### config.mk
export PLATFORM = asap7
export DESIGN_NAME = head_scan_sched
export DESIGN_NICKNAME = d
export VERILOG_FILES = /design/src/rtl/head_scan_pkg.sv /design/src/rtl/head_detect.sv /design/src/rtl/head_scan_sched.sv
export SDC_FILE = /design/constraint.sdc
export NUM_CORES = 1
export LEC_CHECK = 0
export BUFFER_PORTS_ARGS = -buffer_cell BUFx2_ASAP7_75t_R
export CORE_MARGIN = 3
export CORE_UTILIZATION = 47
export CORNER = BC
export CTS_CLUSTER_SIZE = 16
export DETAILED_ROUTE_END_ITERATION = 16
export HOLD_SLACK_MARGIN = 5.0
export PLACE_DENSITY = 0.79
export SYNTH_ARGS = -nofsm -noshare
export SYNTH_HDL_FRONTEND = slang
export SYNTH_SLANG_ARGS = --single-unit
### constraint.sdc
# times in ps, capacitances in fF
create_clock -name clk -period 636 [get_ports clk]
set_input_delay 190.8 -clock clk [delete_from_list [all_inputs] [get_ports clk]]
set_output_delay 190.8 -clock clk [all_outputs]
set_load 2 [all_outputs]
### src/rtl/head_scan_pkg.sv
// head_scan_pkg: shared widths, FSM encoding and the grant-clear mask helper
// for the head_scan_sched block.
package head_scan_pkg;

    localparam int unsigned WIDTH  = 32;
    localparam int unsigned POS_W  = 6;
    localparam int unsigned STAT_W = 16;

    typedef enum logic {
        StIdle = 1'b0,
        StEmit = 1'b1
    } state_e;

    // One-hot mask of bit (WIDTH-1-pos); all-zero when pos is out of range
    // (the finder reports WIDTH for an empty vector).
    function automatic logic [WIDTH-1:0] pos_mask(input logic [POS_W-1:0] pos);
        logic [WIDTH-1:0] m;
        m = '0;
        for (int i = 0; i < WIDTH; i++) begin
            if (pos == POS_W'(WIDTH - 1 - i)) begin
                m[i] = 1'b1;
            end
        end
        return m;
    endfunction

endpackage

### src/rtl/head_detect.sv
// head_detect: combinational leading-one finder. Reports the position of the
// highest set bit counted from the MSB (bit 31 -> 0); reports WIDTH when the
// input is all-zero.
module head_detect
    import head_scan_pkg::*;
(
    input  logic [WIDTH-1:0] data_in,
    output logic [POS_W-1:0] pos_out
);

    // Scan upward so the highest set bit is the last assignment to win.
    always_comb begin
        pos_out = POS_W'(WIDTH);
        for (int i = 0; i < WIDTH; i++) begin
            if (data_in[i]) begin
                pos_out = POS_W'(WIDTH - 1 - i);
            end
        end
    end

endmodule

### src/rtl/head_scan_sched.sv
// head_scan_sched: accepts a request vector and issues one grant per beat,
// highest-numbered pending bit first, clearing each bit on its handshake.
// Optional statistics counters are enabled with HEAD_SCAN_STATS_EN.
module head_scan_sched
    import head_scan_pkg::*;
(
    input  logic             clk,
    input  logic             rst,
    input  logic             vec_valid,
    output logic             vec_ready,
    input  logic [WIDTH-1:0] vec_data,
    input  logic             flush,
    output logic             grant_valid,
    input  logic             grant_ready,
    output logic [POS_W-1:0] grant_pos,
    output logic             grant_last,
    output logic             grant_empty,
    output logic [POS_W-1:0] grant_idx,
    output logic             busy
`ifdef HEAD_SCAN_STATS_EN
    ,
    output logic [STAT_W-1:0] stat_vecs,
    output logic [STAT_W-1:0] stat_grants
`endif
);

    state_e           state_q, state_d;
    logic [WIDTH-1:0] pending_q, pending_d;
    logic [POS_W-1:0] idx_q, idx_d;
    logic             empty_q, empty_d;

    logic [POS_W-1:0] lod_pos;
    logic [WIDTH-1:0] remain;
    logic             is_last;
    logic             vec_accept;
    logic             grant_fire;

    head_detect u_head_detect (
        .data_in (pending_q),
        .pos_out (lod_pos)
    );

    assign remain     = pending_q & ~pos_mask(lod_pos);
    assign is_last    = empty_q | (remain == '0);
    assign vec_accept = (state_q == StIdle) & vec_valid;
    assign grant_fire = (state_q == StEmit) & grant_ready;

    // State register.
    always_ff @(posedge clk) begin
        if (rst) begin
            state_q <= StIdle;
        end else begin
            state_q <= state_d;
        end
    end

    // Next-state: leave EMIT on flush or on the handshake of the final beat.
    always_comb begin
        state_d = state_q;
        unique case (state_q)
            StIdle: if (vec_valid) state_d = StEmit;
            StEmit: if (flush || (grant_ready && is_last)) state_d = StIdle;
            default: state_d = StIdle;
        endcase
    end

    // Datapath next-state: load on accept, clear granted bit on handshake.
    always_comb begin
        pending_d = pending_q;
        idx_d     = idx_q;
        empty_d   = empty_q;
        if (vec_accept) begin
            pending_d = vec_data;
            idx_d     = '0;
            empty_d   = (vec_data == '0);
        end else if (state_q == StEmit) begin
            if (grant_fire) begin
                pending_d = remain;
                idx_d     = idx_q + POS_W'(1);
            end
            // Any same-cycle handshake still counts; the rest is dropped.
            if (flush) begin
                pending_d = '0;
            end
        end
    end

    // Datapath registers.
    always_ff @(posedge clk) begin
        if (rst) begin
            pending_q <= '0;
            idx_q     <= '0;
            empty_q   <= 1'b0;
        end else begin
            pending_q <= pending_d;
            idx_q     <= idx_d;
            empty_q   <= empty_d;
        end
    end

    // Outputs: grant fields are forced to zero outside EMIT.
    always_comb begin
        vec_ready   = (state_q == StIdle);
        grant_valid = (state_q == StEmit);
        busy        = (state_q != StIdle);
        grant_pos   = '0;
        grant_idx   = '0;
        grant_last  = 1'b0;
        grant_empty = 1'b0;
        if (state_q == StEmit) begin
            grant_pos   = lod_pos;
            grant_idx   = idx_q;
            grant_last  = is_last;
            grant_empty = empty_q;
        end
    end

`ifdef HEAD_SCAN_STATS_EN
    // Saturating counters of accepted vectors and completed grant handshakes.
    always_ff @(posedge clk) begin
        if (rst) begin
            stat_vecs   <= '0;
            stat_grants <= '0;
        end else begin
            if (vec_accept && (stat_vecs != '1)) begin
                stat_vecs <= stat_vecs + STAT_W'(1);
            end
            if (grant_fire && (stat_grants != '1)) begin
                stat_grants <= stat_grants + STAT_W'(1);
            end
        end
    end
`endif

endmodule
### asap7_excerpts/config.mk
# From asap7/config.mk (excerpt)
# A value set with ?= is a default, which the design's own settings replace.
export DONT_USE_CELLS          = *x1p*_ASAP7* *xp*_ASAP7*
export DONT_USE_CELLS          += SDF* ICG*
export IO_PLACER_H             ?= M4
export IO_PLACER_V             ?= M5
export MIN_ROUTING_LAYER       ?= M2
export MIN_CLK_ROUTING_LAYER   ?= M4
export MAX_ROUTING_LAYER       ?= M7
### asap7_excerpts/tech.lef
# From asap7/lef/asap7_tech_1x_201209.lef (excerpt)
LAYER M2
  TYPE ROUTING ;
  DIRECTION HORIZONTAL ;
  WIDTH 0.018 ;
  PITCH 0.045 0.036 ;
END M2
LAYER M3
  TYPE ROUTING ;
  DIRECTION VERTICAL ;
  PITCH 0.036 ;
  WIDTH 0.018 ;
END M3
LAYER M4
  TYPE ROUTING ;
  DIRECTION HORIZONTAL ;
  PITCH 0.048 ;
  WIDTH 0.024 ;
END M4
LAYER M5
  TYPE ROUTING ;
  DIRECTION VERTICAL ;
  PITCH 0.048 ;
  WIDTH 0.024 ;
END M5
LAYER M6
  TYPE ROUTING ;
  DIRECTION HORIZONTAL ;
  PITCH 0.064 ;
  WIDTH 0.032 ;
END M6
LAYER M7
  TYPE ROUTING ;
  DIRECTION VERTICAL ;
  PITCH 0.064 ;
  WIDTH 0.032 ;
  TYPE ROUTING ;
  DIRECTION VERTICAL ;
END M7
# From asap7/lef/asap7sc7p5t_28_R_1x_220121a.lef (excerpt)
SITE asap7sc7p5t
  CLASS CORE ;
  SIZE 0.054 BY 0.270 ;
END asap7sc7p5t
### asap7_excerpts/setRC.tcl
# From asap7/setRC.tcl (excerpt)
# Resistance in kohm and capacitance in fF, per um of wire. Final timing uses extracted values instead.
set_layer_rc -layer M2 -resistance 4.62311E-02 -capacitance 1.84542E-01
set_layer_rc -layer M3 -resistance 3.63251E-02 -capacitance 1.53955E-01
set_layer_rc -layer M4 -resistance 2.03083E-02 -capacitance 1.89434E-01
set_layer_rc -layer M5 -resistance 1.93005E-02 -capacitance 1.71593E-01
set_layer_rc -layer M6 -resistance 1.18619E-02 -capacitance 1.76146E-01
set_layer_rc -layer M7 -resistance 1.25311E-02 -capacitance 1.47030E-01
set_wire_rc -signal -resistance 3.23151E-02 -capacitance 1.73323E-01
set_wire_rc -clock -resistance 5.13971E-02 -capacitance 1.44549E-01
### asap7_excerpts/cells.lib
/* Excerpt of the cell library that the flow read, with its values unchanged. Cells: for some kinds
   of gate, the type with the most total area after synthesis of the first run. It also covers part
   of the worst setup path after layout of the first run. Delay tables are given for some arcs of
   that path, cut to the rows and columns near its slews and loads. Further tables are examples,
   with their first few index points only. All files have the units and conditions of the first.
   Everything else is left out. */
/* asap7/lib/NLDM/asap7sc7p5t_AO_RVT_FF_nldm_211120.lib.gz */
library (asap7sc7p5t_AO_RVT_FF_nldm_211120) {
  delay_model : table_lookup;
  capacitive_load_unit (1,ff);
  leakage_power_unit : "1pW";
  time_unit : "1ps";
  voltage_unit : "1V";
  nom_temperature : 0;
  nom_voltage : 0.77;
  operating_conditions (PVT_0P77V_0C) {
    process : 1;
    temperature : 0;
    voltage : 0.77;
  }
  lu_table_template (delay_template_7x7_x1) {
    variable_1 : input_net_transition;
    variable_2 : total_output_net_capacitance;
  }
  power_lut_template (power_template_7x7_x1) {
    variable_1 : input_transition_time;
    variable_2 : total_output_net_capacitance;
  }
  cell (AO21x1_ASAP7_75t_R) {
    area : 0.08748;
    leakage_power () {
      value : 82.0151;
    }
    pin (Y) {
      direction : output;
      function : "(A1 * A2) + (B)";
      timing () {
        related_pin : "A2";
        timing_sense : positive_unate;
        timing_type : combinational;
        cell_rise (delay_template_7x7_x1) {
          index_1 ("20, 40, 80, 160");
          index_2 ("0.72, 1.44, 2.88");
          values ( \
            "15.9433, 18.2661, 22.3658", \
            "18.6427, 20.9522, 25.113", \
            "22.2918, 24.644, 28.7704", \
            "26.7957, 29.3292, 33.5759" \
          );
        }
      }
      internal_power () {
        related_pin : "B";
        when : "(!A1 * !A2)";
        rise_power (power_template_7x7_x1) {
          index_1 ("5, 10");
          index_2 ("0.72, 1.44, 2.88");
          values ( \
            "0.124563, 0.130423, 0.135505", \
            "0.118582, 0.123404, 0.128664" \
          );
        }
      }
    }
    pin (A1) {
      direction : input;
      capacitance : 0.620008;
    }
    pin (A2) {
      direction : input;
      capacitance : 0.634173;
    }
    pin (B) {
      direction : input;
      capacitance : 0.634463;
    }
  }
}
/* asap7/lib/NLDM/asap7sc7p5t_INVBUF_RVT_FF_nldm_220122.lib.gz */
library (asap7sc7p5t_INVBUF_RVT_FF_nldm_211120) {
  lu_table_template (delay_template_7x7_x1) {
    variable_1 : input_net_transition;
    variable_2 : total_output_net_capacitance;
  }
  cell (BUFx2_ASAP7_75t_R) {
    area : 0.0729;
    pin (Y) {
      direction : output;
      function : "A";
      timing () {
        related_pin : "A";
        timing_sense : positive_unate;
        timing_type : combinational;
        cell_rise (delay_template_7x7_x1) {
          index_1 ("5, 10");
          index_2 ("1.44, 2.88");
          values ( \
            "12.833, 15.1458", \
            "14.375, 16.6819" \
          );
        }
      }
    }
    pin (A) {
      direction : input;
      capacitance : 0.577042;
    }
  }
}
/* asap7/lib/NLDM/asap7sc7p5t_OA_RVT_FF_nldm_211120.lib.gz */
library (asap7sc7p5t_OA_RVT_FF_nldm_211120) {
  lu_table_template (delay_template_7x7_x1) {
    variable_1 : input_net_transition;
    variable_2 : total_output_net_capacitance;
  }
  cell (OA222x2_ASAP7_75t_R) {
    area : 0.17496;
    leakage_power () {
      value : 140.729;
    }
    pin (Y) {
      direction : output;
      function : "(A1 * B1 * C1) + (A1 * B1 * C2) + (A1 * B2 * C1) + (A1 * B2 * C2) + (A2 * B1 * C1) + (A2 * B1 * C2) + (A2 * B2 * C1) + (A2 * B2 * C2)";
    }
    pin (A1) {
      direction : input;
      capacitance : 0.652848;
    }
    pin (A2) {
      direction : input;
      capacitance : 0.609361;
    }
    pin (B1) {
      direction : input;
      capacitance : 0.608128;
    }
    pin (B2) {
      direction : input;
      capacitance : 0.56258;
    }
    pin (C1) {
      direction : input;
      capacitance : 0.611638;
    }
    pin (C2) {
      direction : input;
      capacitance : 0.578249;
    }
  }
  cell (OAI21x1_ASAP7_75t_R) {
    area : 0.11664;
    pin (Y) {
      direction : output;
      function : "(!A1 * !A2) + (!B)";
      timing () {
        related_pin : "A1";
        timing_sense : negative_unate;
        timing_type : combinational;
        cell_fall (delay_template_7x7_x1) {
          index_1 ("10, 20");
          index_2 ("0.72, 1.44, 2.88");
          values ( \
            "6.50992, 8.20331, 11.2231", \
            "7.56468, 9.48916, 12.9308" \
          );
        }
      }
    }
    pin (A1) {
      direction : input;
      capacitance : 1.23921;
    }
    pin (A2) {
      direction : input;
      capacitance : 1.07892;
    }
    pin (B) {
      direction : input;
      capacitance : 1.37889;
    }
  }
}
/* asap7/lib/NLDM/asap7sc7p5t_SIMPLE_RVT_FF_nldm_211120.lib.gz */
library (asap7sc7p5t_SIMPLE_RVT_FF_nldm_250407) {
  lu_table_template (delay_template_7x7) {
    variable_1 : input_net_transition;
    variable_2 : total_output_net_capacitance;
  }
  cell (AND4x1_ASAP7_75t_R) {
    area : 0.10206;
    pin (Y) {
      direction : output;
      function : "(A * B * C * D)";
      timing () {
        related_pin : "A";
        timing_sense : positive_unate;
        timing_type : combinational;
        cell_rise (delay_template_7x7) {
          index_1 ("10, 20");
          index_2 ("0.72, 1.44, 2.88");
          values ( \
            "20.1919, 23.0759, 27.9072", \
            "22.7831, 25.654, 30.4707" \
          );
        }
      }
    }
    pin (A) {
      direction : input;
      capacitance : 0.65759;
    }
    pin (B) {
      direction : input;
      capacitance : 0.613859;
    }
    pin (C) {
      direction : input;
      capacitance : 0.612111;
    }
    pin (D) {
      direction : input;
      capacitance : 0.630056;
    }
  }
  cell (NAND2x1_ASAP7_75t_R) {
    area : 0.08748;
    cell_leakage_power : 73.0228;
    leakage_power () {
      value : 73.0228;
    }
    pin (Y) {
      direction : output;
      function : "(!A) + (!B)";
    }
    pin (A) {
      direction : input;
      capacitance : 1.07898;
    }
    pin (B) {
      direction : input;
      capacitance : 1.08055;
    }
  }
  cell (NOR2x1_ASAP7_75t_R) {
    area : 0.08748;
    cell_leakage_power : 45.8729;
    leakage_power () {
      value : 45.8729;
    }
    pin (Y) {
      direction : output;
      function : "(!A * !B)";
      timing () {
        related_pin : "B";
        timing_sense : negative_unate;
        timing_type : combinational;
        cell_rise (delay_template_7x7) {
          index_1 ("20, 40");
          index_2 ("5.76, 11.52");
          values ( \
            "23.8618, 38.6546", \
            "30.0901, 45.1159" \
          );
        }
      }
    }
    pin (A) {
      direction : input;
      capacitance : 1.08944;
    }
    pin (B) {
      direction : input;
      capacitance : 1.10419;
    }
  }
}
/* asap7/lib/NLDM/asap7sc7p5t_SEQ_RVT_FF_nldm_220123.lib */
library (asap7sc7p5t_SEQ_RVT_FF_nldm_220123) {
  power_lut_template (passive_power_template_7x1) {
    variable_1 : input_transition_time;
  }
  cell (DFFHQNx1_ASAP7_75t_R) {
    area : 0.2916;
    leakage_power () {
      value : 150.698;
    }
    pin (QN) {
      direction : output;
      function : "IQN";
    }
    pin (CLK) {
      direction : input;
      capacitance : 0.52201;
      internal_power () {
        when : "(!D * !QN)";
        fall_power (passive_power_template_7x1) {
          index_1 ("5, 10, 20");
          values ( \
            "0.729938, 0.724046, 0.718802" \
          );
        }
      }
    }
    pin (D) {
      direction : input;
      capacitance : 0.62135;
    }
    ff (IQN,IQNN) {
      clocked_on : "CLK";
      next_state : "!D";
    }
  }
}
# Word-level counts from Yosys, hierarchy flattened

Index checks and enable logic that the tools add are counted.

Register bits: 40
Logic and storage cells: 127
Output and inout port bits: 17
Input bits: 37

Muxes and demuxes: 75
Bitwise logic cells: 6
Equal/unequal tests: 31
$add $sub $neg: 1
Reductions and logical operators: 10

Operator list:

| operator              | number |
|---|---|
| $mux W6               | 34 |
| $mux W32              | 4 |
| $eq A6 B5 Y1 const B  | 16 |
| $logic_not A32 Y1     | 2 |
| $eq A6 B4 Y1 const B  | 8 |
| $mux W1               | 36 |
| $and A32 B32 Y32      | 1 |
| $not A32 Y32          | 1 |
| $eq A6 B3 Y1 const B  | 4 |
| $eq A6 B2 Y1 const B  | 2 |
| $add A6 B1 Y6 const B | 1 |
| $eq A6 B1 Y1 const B  | 1 |
| $logic_not A6 Y1      | 1 |
| $reduce_and A2 Y1     | 2 |
| $reduce_bool A3 Y1    | 1 |
| $and A1 B1 Y1         | 2 |
| $pmux W1 S2           | 1 |
| $reduce_bool A2 Y1    | 1 |
| $reduce_or A2 Y1      | 1 |
| $logic_and A1 B1 Y1   | 1 |
| $logic_or A1 B1 Y1    | 1 |
| $not A1 Y1            | 1 |
| $or A1 B1 Y1          | 1 |

# Logic depth before layout (Yosys ltp)

Gate-level depths: netlist of the first run.

Depth after elaboration: 42
Mapped depth: 12
Mapped depth without buffers: 12

# Modules after synthesis

From an unflattened synthesis of the first run, not the netlist that was laid out.

Cell total of the unflattened synthesis: 390
Area, all modules: 42.676 um^2

By module, submodules not included:

| module          | cells an instance | instances | sequential area each (um^2) | area each (um^2) |
|---|---|---|---|---|
| head_scan_sched | 315               | 1         | 11.664                      | 36.042 |
| head_detect     | 75                | 1         | 0.000                       | 6.634 |

# Least setup slack after synthesis of the first run

OpenSTA, ideal clock, no wires.

Path type: flip-flop to output port
From: reg pending_q[4]
To: out grant_last
Data required time: 445.2 ps
Data arrival time: 297.3 ps
Buffers on the path: 0
Path slack: 147.9 ps
Stages on the path, launching flop included: 13
Cell sequence: DFFHQNx1 -> NAND2x2 -> AOI21x1 -> OA211x2 -> OA21x2 -> OAI21x1 -> AND3x1 -> AO32x2 -> AO21x1 -> AND4x1 -> AND5x1 -> AND4x1 -> OA21x2

Longest elaborated chain between the ends: 35
Elaborated cells between the ends (all ways): 97
Classes of those cells: 31 x eq/ne; 61 x mux; 3 x bitwise; 2 x reduce/logical

Ends and longest elaborated chain:

| element                              | RTL line               | text |
|---|---|---|
| start, declared                      | head_scan_sched.sv:28  | `logic [WIDTH-1:0] pending_q, pending_d;` |
| start signal, assigned               | head_scan_sched.sv:95  | `pending_q <= pending_d;` |
| $mux W6 (28 in a row)                | head_detect.sv:15      | `if (data_in[i]) begin` |
| $eq A6 B5 Y1 (tied with other cells) | head_scan_pkg.sv:20    | `if (pos == POS_W'(WIDTH - 1 - i)) begin` |
| $mux W1                              | head_scan_pkg.sv:20    |  |
| $not A32 Y32                         | head_scan_sched.sv:43  | `assign remain = pending_q & ~pos_mask(lod_pos);` |
| $and A32 B32 Y32 (*)                 | head_scan_sched.sv:43  |  |
| $logic_not A32 Y1 (*)                | head_scan_sched.sv:44  | `assign is_last = empty_q \| (remain == '0);` |
| $or A1 B1 Y1 (*)                     | head_scan_sched.sv:44  |  |
| $mux W1 (*)                          | head_scan_sched.sv:110 | `if (state_q == StEmit) begin` |
| end, declared                        | head_scan_sched.sv:16  | `output logic grant_last,` |

Every way passes the cells marked *; elsewhere a longest branch is shown, timed or not.

# Worst setup path in the final report of the first run

Same ends and word-level chain as after synthesis.

# Use of the excerpt's cells after synthesis of the first run

Cells by type:

| cell                          | number | area (um^2) |
|---|---|---|
| DFFHQNx1                      | 40     | 11.664 |
| AO21x1                        | 47     | 4.112 |
| NOR2x1                        | 41     | 3.587 |
| OA222x2                       | 19     | 3.324 |
| NAND2x1                       | 27     | 2.362 |
| AND4x1                        | 19     | 1.939 |
| OAI21x1                       | 15     | 1.750 |
| BUFx2                         | 19     | 1.385 |
| types not in the excerpt (21) | 133    | 11.387 |
| total                         | 360    | 41.509 |

# Slew, load and delay along the final worst setup path of the first run

Loads are pin plus wire capacitance. Wire resistance can move a delay away from a plain table lookup.

Path type: flip-flop to output port
Clock arrival at the launching flip-flop: 40.0 ps

Arcs:

| cell     | timing arc | edges      | wire delay to the input (ps) | input slew (ps) | fanout | load (fF) | cell delay (ps) |
|---|---|---|---|---|---|---|---|
| DFFHQNx1 | CLK->QN    | rise->fall | 0.0                          | 26.9            | 6      | 5.52      | 55.2 |
| OA211x2  | C->Y       | fall->fall | 0.2                          | 38.3            | 1      | 1.29      | 38.1 |
| OAI21x1  | A1->Y      | fall->rise | 0.1                          | 10.9            | 1      | 0.84      | 9.6 |
| AND5x1   | D->Y       | rise->rise | 0.1                          | 12.3            | 1      | 1.42      | 32.0 |
| OAI21x1  | A1->Y      | rise->fall | 0.1                          | 16.5            | 3      | 2.55      | 11.5 |
| AO221x1  | A1->Y      | fall->fall | 0.1                          | 17.7            | 4      | 3.77      | 31.6 |
| NOR2x1   | B->Y       | fall->rise | 0.3                          | 24.8            | 9      | 7.36      | 28.7 |
| AO21x1   | A2->Y      | rise->rise | 1.8                          | 51.7            | 2      | 1.52      | 22.2 |
| AND4x1   | D->Y       | rise->rise | 0.1                          | 13.1            | 1      | 0.80      | 22.8 |
| AND4x1   | A->Y       | rise->rise | 0.1                          | 10.7            | 1      | 0.88      | 21.0 |
| AND4x1   | B->Y       | rise->rise | 0.1                          | 11.2            | 2      | 2.74      | 28.5 |
| OA21x2   | A2->Y      | rise->rise | 0.5                          | 22.7            | 1      | 0.71      | 18.5 |
| BUFx2    | A->Y       | rise->rise | 0.1                          | 7.4             | 1      | 2.48      | 15.1 |

Data arrival time: 378.7 ps
Data required time: 445.2 ps
Path slack: 66.5 ps

==> flow_summary.ini, run 1 <==
[floorplanning]
ios = 54
core_um2 = 83.2
die_h_um = 15.4
rows = 33
initial_utilization = 0.499
die-area_um2 = 237
dieWidth_um = 15.4

[yosys]
ys_seq_elements = 40
yosys.area.top_type = DFFHQNx1
synth_top_area_frac = 0.281
postSynthAreaPerCell_um2 = 0.115
synth.area.top_cells = DFFHQNx1 (28%), AO21x1 (9.9%), NOR2x1 (8.6%)
yosysSeqAreaShare = 0.281
syn_area_um2 = 41.5
synth_nets = 397
synth.distinct_cells = 29
yosysMostFrequentCell = AO21x1
synth-async-reset-ratio = 0
ys_warn_count = 1
syn-instance-count = 360
ys_top_cells_by_count = AO21x1 (47), INVx1 (42), NOR2x1 (41), DFFHQNx1 (40), NAND2x1 (27)
synthFlopType = DFFHQNx1

[placed_design]
dp_hpwl_um = 868
placed_cells = 460
post_dp_cell_area_um2 = 45.9
port_buffers = 53
gp_congestion = 0.612

[worst_setup_path]
slowest_stage = DFFHQNx1
crit_start = pending_q[4]$_SDFFE_PP0P_
critPathRequiredTime_ps = 445
reg2reg_depth = 11
critPathMostFrequentCell = AND4x1
cp-start-kind = flip-flop
critPathTopFamily = simple AND/OR/NAND/NOR gates
path_buf_inv = 1
path_max_fanout = 9
end_kind = primary output
crit_chain = OA211x2 > OAI21x1 > AND5x1 > OAI21x1 > AO221x1 > NOR2x1 > AO21x1 > AND4x1 > AND4x1 > AND4x1 > OA21x2 > BUFx2
arrival_ps = 379
reg2reg_from = pending_q[4]$_SDFFE_PP0P_
r2r-end = busy$_SDFF_PP0_
crit_type = flip-flop to primary output
r2r_slack_ps = 326
worst_path_largest_cell_delay_ps = 55

[timing]
grt_setup_unrepaired = no
min_period_ps = 569
final-max-slew-violation-count = 0
setup_viol = 0
skew_ps = 4.48
finalSetupTns_ps = 0
min_period_over_period = 0.895
max_freq_mhz = 1760
worst_slew_pin_slew_ps = 174
hold_slack_ps = 48.3
relSlewSlack = 0.458
hold_viol = 0

[cts]
clock-root-buffer = BUFx2
path_clk_slew_ps = 27
post_cts_resized = 0
cts.sink_count = 40
cts_htree_levels = 2
ctsHoldBuffers = 0
numCtsBuffers = 5
cts_tree = built
clock_path_buffers = 2
clock_latency_ps = 41
cts_setup_buffers = 0

[route]
final_antenna_net_count = 0
via_per_inst = 7.91
firstDrtPassIters = 4
dr.first_iter.drc_count = 183
wl_per_cell_um = 2.40
wl_mm = 1.12
route.vias.total = 3695
drc = 0

[outcome]
status = completed

[layout]
syn2layout_area_growth_pct = 12.0
nets = 438
fillers = 454
instances_no_fill = 467
fin_area_um2 = 46.5
drive_gt1_frac = 0.309
diodes = 0

[power_and_ir_drop]
switchingPower_w = 0.000105
p_seq_frac = 0.409
power_w = 0.000278
sw_frac_of_total = 0.380
comb_power_share = 0.412
max-vdd-ir-drop_mv = 1.66
internal_power_w = 0.000172
p_per_area_nw_per_um2 = 5970
p_leak_nw = 26.9
p_clk_frac = 0.179

[grt]
gr-total-overflow = 0
grt_pass1_vias = 3313
grt_max_degree = 38
grt_util_all_layers = 0.0546
grt_pass1_wl_mm = 1.72

[hold_path]
hold_path.class = flip-flop to flip-flop
min-delay-start = idx_q[0]$_SDFFE_PP0P_
min_path_cells = 2
hold_end = idx_q[0]$_SDFFE_PP0P_

[flow_run]
maxCapViolCount = 0
## power groups by stage
stage	clock [W]	combinational (W)	sequential (W)
2_1_floorplan	0	0.0000980	0.000113
3_3_place_gp	0	0.000112	0.000117
3_5_place_dp	0	0.000113	0.000117
4_1_cts	0.0000498	0.000113	0.000113
5_1_grt	0.0000523	0.000119	0.000114
6_report	0.0000496	0.000114	0.000114
## layer usage
metal  wire length, um  vias to the layer above  track usage
M5                  64                        2       0.0222
M3                 495                      333       0.0981
M1                   -                     1381            -
M6                   0                        0            0
M4                 178                       63       0.0294
M2                 382                     1916        0.118
M7                   0                        -            0
## flip-flops by register name, indices dropped and copies added (netlist names)
register   count
busy           1
idx_q          6
pending_q     32
empty_q        1
## how the worst max path moves through the flow
stage,end,slack [ps],cells after the start
2_1_floorplan,grant_last,148,12
6_report,grant_last,67,12
3_3_place_gp,grant_last,122,12
3_5_place_dp,grant_last,119,12
5_1_grt,grant_last,55,13
4_1_cts,grant_last,71,12
## through the flow
| step | util | setup slack (ps) |
|---|---|---|
| 2_1_floorplan | - | 148 |
| 3_3_place_gp | 0.552 | 122 |
| 3_5_place_dp | 0.552 | 119 |
| 4_1_cts | 0.559 | 71.2 |
| 5_1_grt | 0.559 | 55.4 |
| 6_report | 0.559 | 66.5 |
## worst reg2reg max path, delay by kind of cell (launching register included)
kind	cells	stage delay (ps)
and+or+nand+nor	5	134
DFF	1	55
AOI/OAI and AO/OA	6	124
## logic make-up after synthesis
family                 count (synthesis)  synth area share
XOR/XNOR                               2           0.00773
AO/OA/AOI/OAI                        114             0.315
flip-flops                            40             0.281
AND/OR/NAND/NOR                      143             0.318
buffers and inverters                 61            0.0776
## cell type report
cell class / instances / area [um^2] / area share
clock buffers: 7 / 0.598 / 0.0129
inverters: 42 / 1.84 / 0.0395
multi-input cells: 259 / 26.6 / 0.572
flip-flops and latches: 40 / 11.7 / 0.251
well taps: 66 / 1.92 / 0.0414
repair buffers: 53 / 3.86 / 0.0831
## cell usage in the layout, fill, tap and decap left out
cell type  synthesis  layout
AND2x2            18      18
AND3x1            12      12
AND4x1            19      19
AND5x1             4       4
AO21x1            47      47
AO221x1            1       1
AO22x1             1       1
AO32x1             1       1
AO32x2             1       1
AOI211x1           1       1
AOI21x1            7       7
AOI22x1            1       1
BUFx2             19      58
BUFx4f             0       2
DFFHQNx1          40      40
INVx1             42      42
NAND2x1           27      27
NAND2x2            1       1
NOR2x1            41      41
OA211x2            3       3
OA21x2            15      15
OA222x2           19      19
OA22x2             1       1
OA31x2             1       1
OAI21x1           15      15
OR2x2              3       3
OR3x1              6       6
OR4x1              7       7
OR5x1              5       5
XOR2x2             2       2
(Power assumes the default switching activity.)
==> run 2, diff against run 1 <==
CELL_PAD_IN_SITES_DETAIL_PLACEMENT = 0   (was default)
CELL_PAD_IN_SITES_GLOBAL_PLACEMENT = 1   (was default)
PLACE_DENSITY = 0.95   (was 0.79)
SLEW_MARGIN = 25   (was default)
==> flow_summary.ini, run 2 (synthesis results as in run 1) <==
[grt]
grt_pass1_vias = 3274
grt_max_degree = 38
grt_util_all_layers = 0.0551
gr-total-overflow = 0
grt_pass1_wl_mm = 1.74

[timing]
relSlewSlack = 0.459
min_period_ps = 572
skew_ps = 4.78
max_freq_mhz = 1750
grt_setup_unrepaired = no
hold_viol = 0
final-max-slew-violation-count = 0
finalSetupTns_ps = 0
worst_slack_ps = 64.0
worst_slew_pin_slew_ps = 173
setup_viol = 0
min_period_over_period = 0.899

[power_and_ir_drop]
p_per_area_nw_per_um2 = 6320
max-vdd-ir-drop_mv = 1.70
p_leak_nw = 27.3

[layout]
drive_gt1_frac = 0.311
reg.largest.list = pending_q x32, idx_q x6
diodes = 0
regMostFlops = pending_q
multiInputGateArea_um2 = 26.6
syn2layout_area_growth_pct = 12.9
final_core_util = 0.563
layout_common_cells = BUFx2 (58), AO21x1 (47), INVx1 (42)
final_common_cell = BUFx2
final-seq-area_um2 = 11.7
nets = 438
largest_reg_flops = 32
instances_no_fill = 468
fillers = 460

[worst_setup_path]
critPathRequiredTime_ps = 445
crit_start = pending_q[4]$_SDFFE_PP0P_
r2r_slack_ps = 323
end_kind = primary output
r2r-end = busy$_SDFF_PP0_
reg2reg_depth = 11
endpoint = grant_last
reg2reg_from = pending_q[4]$_SDFFE_PP0P_
cp-start-kind = flip-flop
path_max_fanout = 9
arrival_ps = 381
crit_type = flip-flop to primary output

[hold_path]
hold_path.class = flip-flop to flip-flop

[floorplanning]
die_h_um = 15.4
initial_utilization = 0.499
dieWidth_um = 15.4
die-area_um2 = 237
core_um2 = 83.2
rows = 33
ios = 54

[cts]
clock-root-buffer = BUFx2
post_cts_resized = 0
path_clk_slew_ps = 30
clock_latency_ps = 41
numCtsBuffers = 5
cts_htree_levels = 2
cts_tree = built
cts_setup_buffers = 0
ctsHoldBuffers = 0
cts.sink_count = 40
clock_path_buffers = 2

[route]
drc = 0
route.vias.total = 3700
via_per_inst = 7.91
wl_per_cell_um = 2.40
firstDrtPassIters = 4
final_antenna_net_count = 0
wl_mm = 1.13
dr.first_iter.drc_count = 142

[placed_design]
dp_hpwl_um = 874
placed_cells = 460
gp_congestion = 0.629
port_buffers = 53
dp_slack_ps = 117

[flow_run]
maxCapViolCount = 0

[outcome]
status = completed
run 2: worst min path at each step:
| stage | startpoint | endpoint | slack [ps] | depth (start not counted) |
|---|---|---|---|---|
| 2_1_floorplan | idx_q[0]$_SDFFE_PP0P_ | idx_q[0]$_SDFFE_PP0P_ | 45 | 2 |
| 3_3_place_gp | idx_q[0]$_SDFFE_PP0P_ | idx_q[0]$_SDFFE_PP0P_ | 46 | 2 |
| 3_5_place_dp | idx_q[0]$_SDFFE_PP0P_ | idx_q[0]$_SDFFE_PP0P_ | 48 | 2 |
| 4_1_cts | idx_q[0]$_SDFFE_PP0P_ | idx_q[0]$_SDFFE_PP0P_ | 49 | 2 |
| 5_1_grt | idx_q[0]$_SDFFE_PP0P_ | idx_q[0]$_SDFFE_PP0P_ | 51 | 2 |
| 6_report | idx_q[0]$_SDFFE_PP0P_ | idx_q[0]$_SDFFE_PP0P_ | 49 | 2 |
run 2: stage by stage:
| step | area [um^2] | power (W) | hold slack, ps |
|---|---|---|---|
| floorplan | 41.5 | 0.000211 | 44.9 |
| global placement | 45.9 | 0.000229 | 45.8 |
| detailed placement | 45.9 | 0.000229 | 47.8 |
| CTS | 46.9 | 0.000294 | 49.0 |
| global route | 46.9 | 0.000304 | 50.8 |
| finish | 46.9 | 0.000296 | 49.3 |
run 2: where the power goes:
group          internal [W]  switching, W
clock network     0.0000357     0.0000327
logic             0.0000518     0.0000624
registers          0.000102     0.0000115
run 2: area by class of cell:
class / count / area share
Clock buffer: 8 / 0.0202
Sequential cell: 40 / 0.249
Inverter: 42 / 0.0392
Tap cell: 66 / 0.0411
Multi-Input combinational cell: 259 / 0.568
Timing Repair Buffer: 53 / 0.0825
run 2: metal layers:
| metal | global-route usage | vias up | routed length [um] |
|---|---|---|---|
| M1 | - | 1382 | - |
| M2 | 0.120 | 1956 | 387 |
| M3 | 0.0979 | 309 | 486 |
| M4 | 0.0297 | 51 | 178 |
| M5 | 0.0223 | 2 | 68 |
| M6 | 0 | 0 | 3 |
| M7 | 0 | - | 0 |
run 2: worst max-delay path, cell delays in order (launching register included):
cell,delay (ps)
DFFHQNx1,56
OA211x2,39
OAI21x1,10
AND5x1,32
OAI21x1,12
AO221x1,32
NOR2x1,29
AO21x1,23
AND4x1,23
AND4x1,21
AND4x1,28
OA21x2,19
BUFx2,15
==> run 3, diff against run 2 <==
REMOVE_ABC_BUFFERS = 1   (was default)
==> flow_summary.ini, run 3 (synthesis results as in run 1) <==
[worst_setup_path]
r2r_slack_ps = 322
critPathRequiredTime_ps = 445
slowest_stage = DFFHQNx1
cp-start-kind = flip-flop
worst_path_largest_cell_delay_ps = 55
path_buf_inv = 1
path_max_fanout = 10
crit_chain = NAND2x2 > AOI21x1 > OA211x2 > OA21x2 > OAI21x1 > AND3x1 > AO32x2 > AO21x1 > AND4x1 > AND5x1 > AND4x1 > OA21x2 > BUFx2
arrival_ps = 381
critPathTopFamily = compound AO/OA/AOI/OAI gates
crit_type = flip-flop to primary output
end_kind = primary output

[grt]
gr-total-overflow = 0
grt_pass1_vias = 3240
grt_pass1_wl_mm = 1.69
grt_util_all_layers = 0.0538
grt_max_degree = 38

[hold_path]
hold_path.class = flip-flop to flip-flop

[placed_design]
port_buffers = 53
dp_slack_ps = 115
post_dp_cell_area_um2 = 45.9
dp_hpwl_um = 860
gp_congestion = 0.612

[power_and_ir_drop]
sw_frac_of_total = 0.381
p_per_area_nw_per_um2 = 5980
p_seq_frac = 0.407
p_leak_nw = 26.9
internal_power_w = 0.000172
switchingPower_w = 0.000106
max-vdd-ir-drop_mv = 1.83
comb_power_share = 0.412
p_clk_frac = 0.181

[floorplanning]
rows = 33
core_um2 = 83.2
die_h_um = 15.4
ios = 54
die-area_um2 = 237
dieWidth_um = 15.4
initial_utilization = 0.499

[cts]
cts.sink_count = 40
ctsHoldBuffers = 0
cts_tree = built
cts_setup_buffers = 0
numCtsBuffers = 5
clock-root-buffer = BUFx2
cts_htree_levels = 2
clock_path_buffers = 2
clock_latency_ps = 41
post_cts_resized = 0
path_clk_slew_ps = 27

[route]
firstDrtPassIters = 4
dr_wl_m4_um = 170
drc = 0
m2_length_um = 397
dr.first_iter.drc_count = 128
via_per_inst = 7.77
route.vias.total = 3637
wl_mm = 1.11
wl_per_cell_um = 2.37
wl_m3_um = 476
final_antenna_net_count = 0

[layout]
final_common_cell = BUFx2
regMostFlops = pending_q
nets = 438
layout_common_cells = BUFx2 (60), AO21x1 (47), INVx1 (42)
drive_gt1_frac = 0.311
largest_reg_flops = 32
reg.largest.list = pending_q x32, idx_q x6
syn2layout_area_growth_pct = 12.1
fin_area_um2 = 46.5
diodes = 0

[timing]
min_period_over_period = 0.898
min_period_ps = 571
relSlewSlack = 0.463
setup_viol = 0
worst_slew_pin_slew_ps = 172
hold_viol = 0
worst_slack_ps = 64.6
skew_ps = 4.03
final-max-slew-violation-count = 0
max_freq_mhz = 1750
grt_setup_unrepaired = no
finalSetupTns_ps = 0

[flow_run]
maxCapViolCount = 0

[outcome]
status = completed
-- run 3: worst min-delay path, cell delays in order (launching register included) --
cell and delay [ps]:
DFFHQNx1 43, OAI21x1 7, AND3x1 12
-- run 3: routing by layer --
metal  GRT usage  share of wire  vias up
M7             0              0        -
M3        0.0943           0.43      286
M1             -              -     1382
M4        0.0317           0.15       68
M2         0.118           0.36     1899
M6             0        0.00090        0
M5        0.0199          0.058        2
-- run 3: power groups by stage --
stage	logic [W]	registers, W	clock network [W]
floorplan	0.0000906	0.000115	0
finish	0.000115	0.000113	0.0000503
CTS	0.000114	0.000113	0.0000502
detailed placement	0.000113	0.000117	0
global placement	0.000113	0.000117	0
global route	0.000119	0.000114	0.0000524
-- run 3: final timing paths --
check / cells after the start / endpoint / startpoint
min: 2 / idx_q[0]$_SDFFE_PP0P_ / idx_q[0]$_SDFFE_PP0P_
max reg2reg: 12 / busy$_SDFF_PP0_ / pending_q[4]$_SDFFE_PP0P_
min reg2reg: 2 / idx_q[0]$_SDFFE_PP0P_ / idx_q[0]$_SDFFE_PP0P_
max: 13 / grant_last / pending_q[4]$_SDFFE_PP0P_
-- run 3: area by class of cell --
type | instances | area, um^2
multi-input combinational | 259 | 26.6
inverter | 42 | 1.84
sequential | 40 | 11.7
timing repair buffer | 53 | 3.86
tap | 66 | 1.92
clock buffer | 8 | 0.627
fill | 472 | 36.7
-- run 3: metrics by stage --
stage               std cells  power [W]   util  hold slack, ps
finish                    468   0.000278  0.559            48.0
global route              468   0.000285  0.559            49.5
CTS                       468   0.000277  0.559            47.7
detailed placement        460   0.000230  0.552            46.5
global placement          460   0.000230  0.552            46.0
floorplan                 341   0.000206      -            44.9
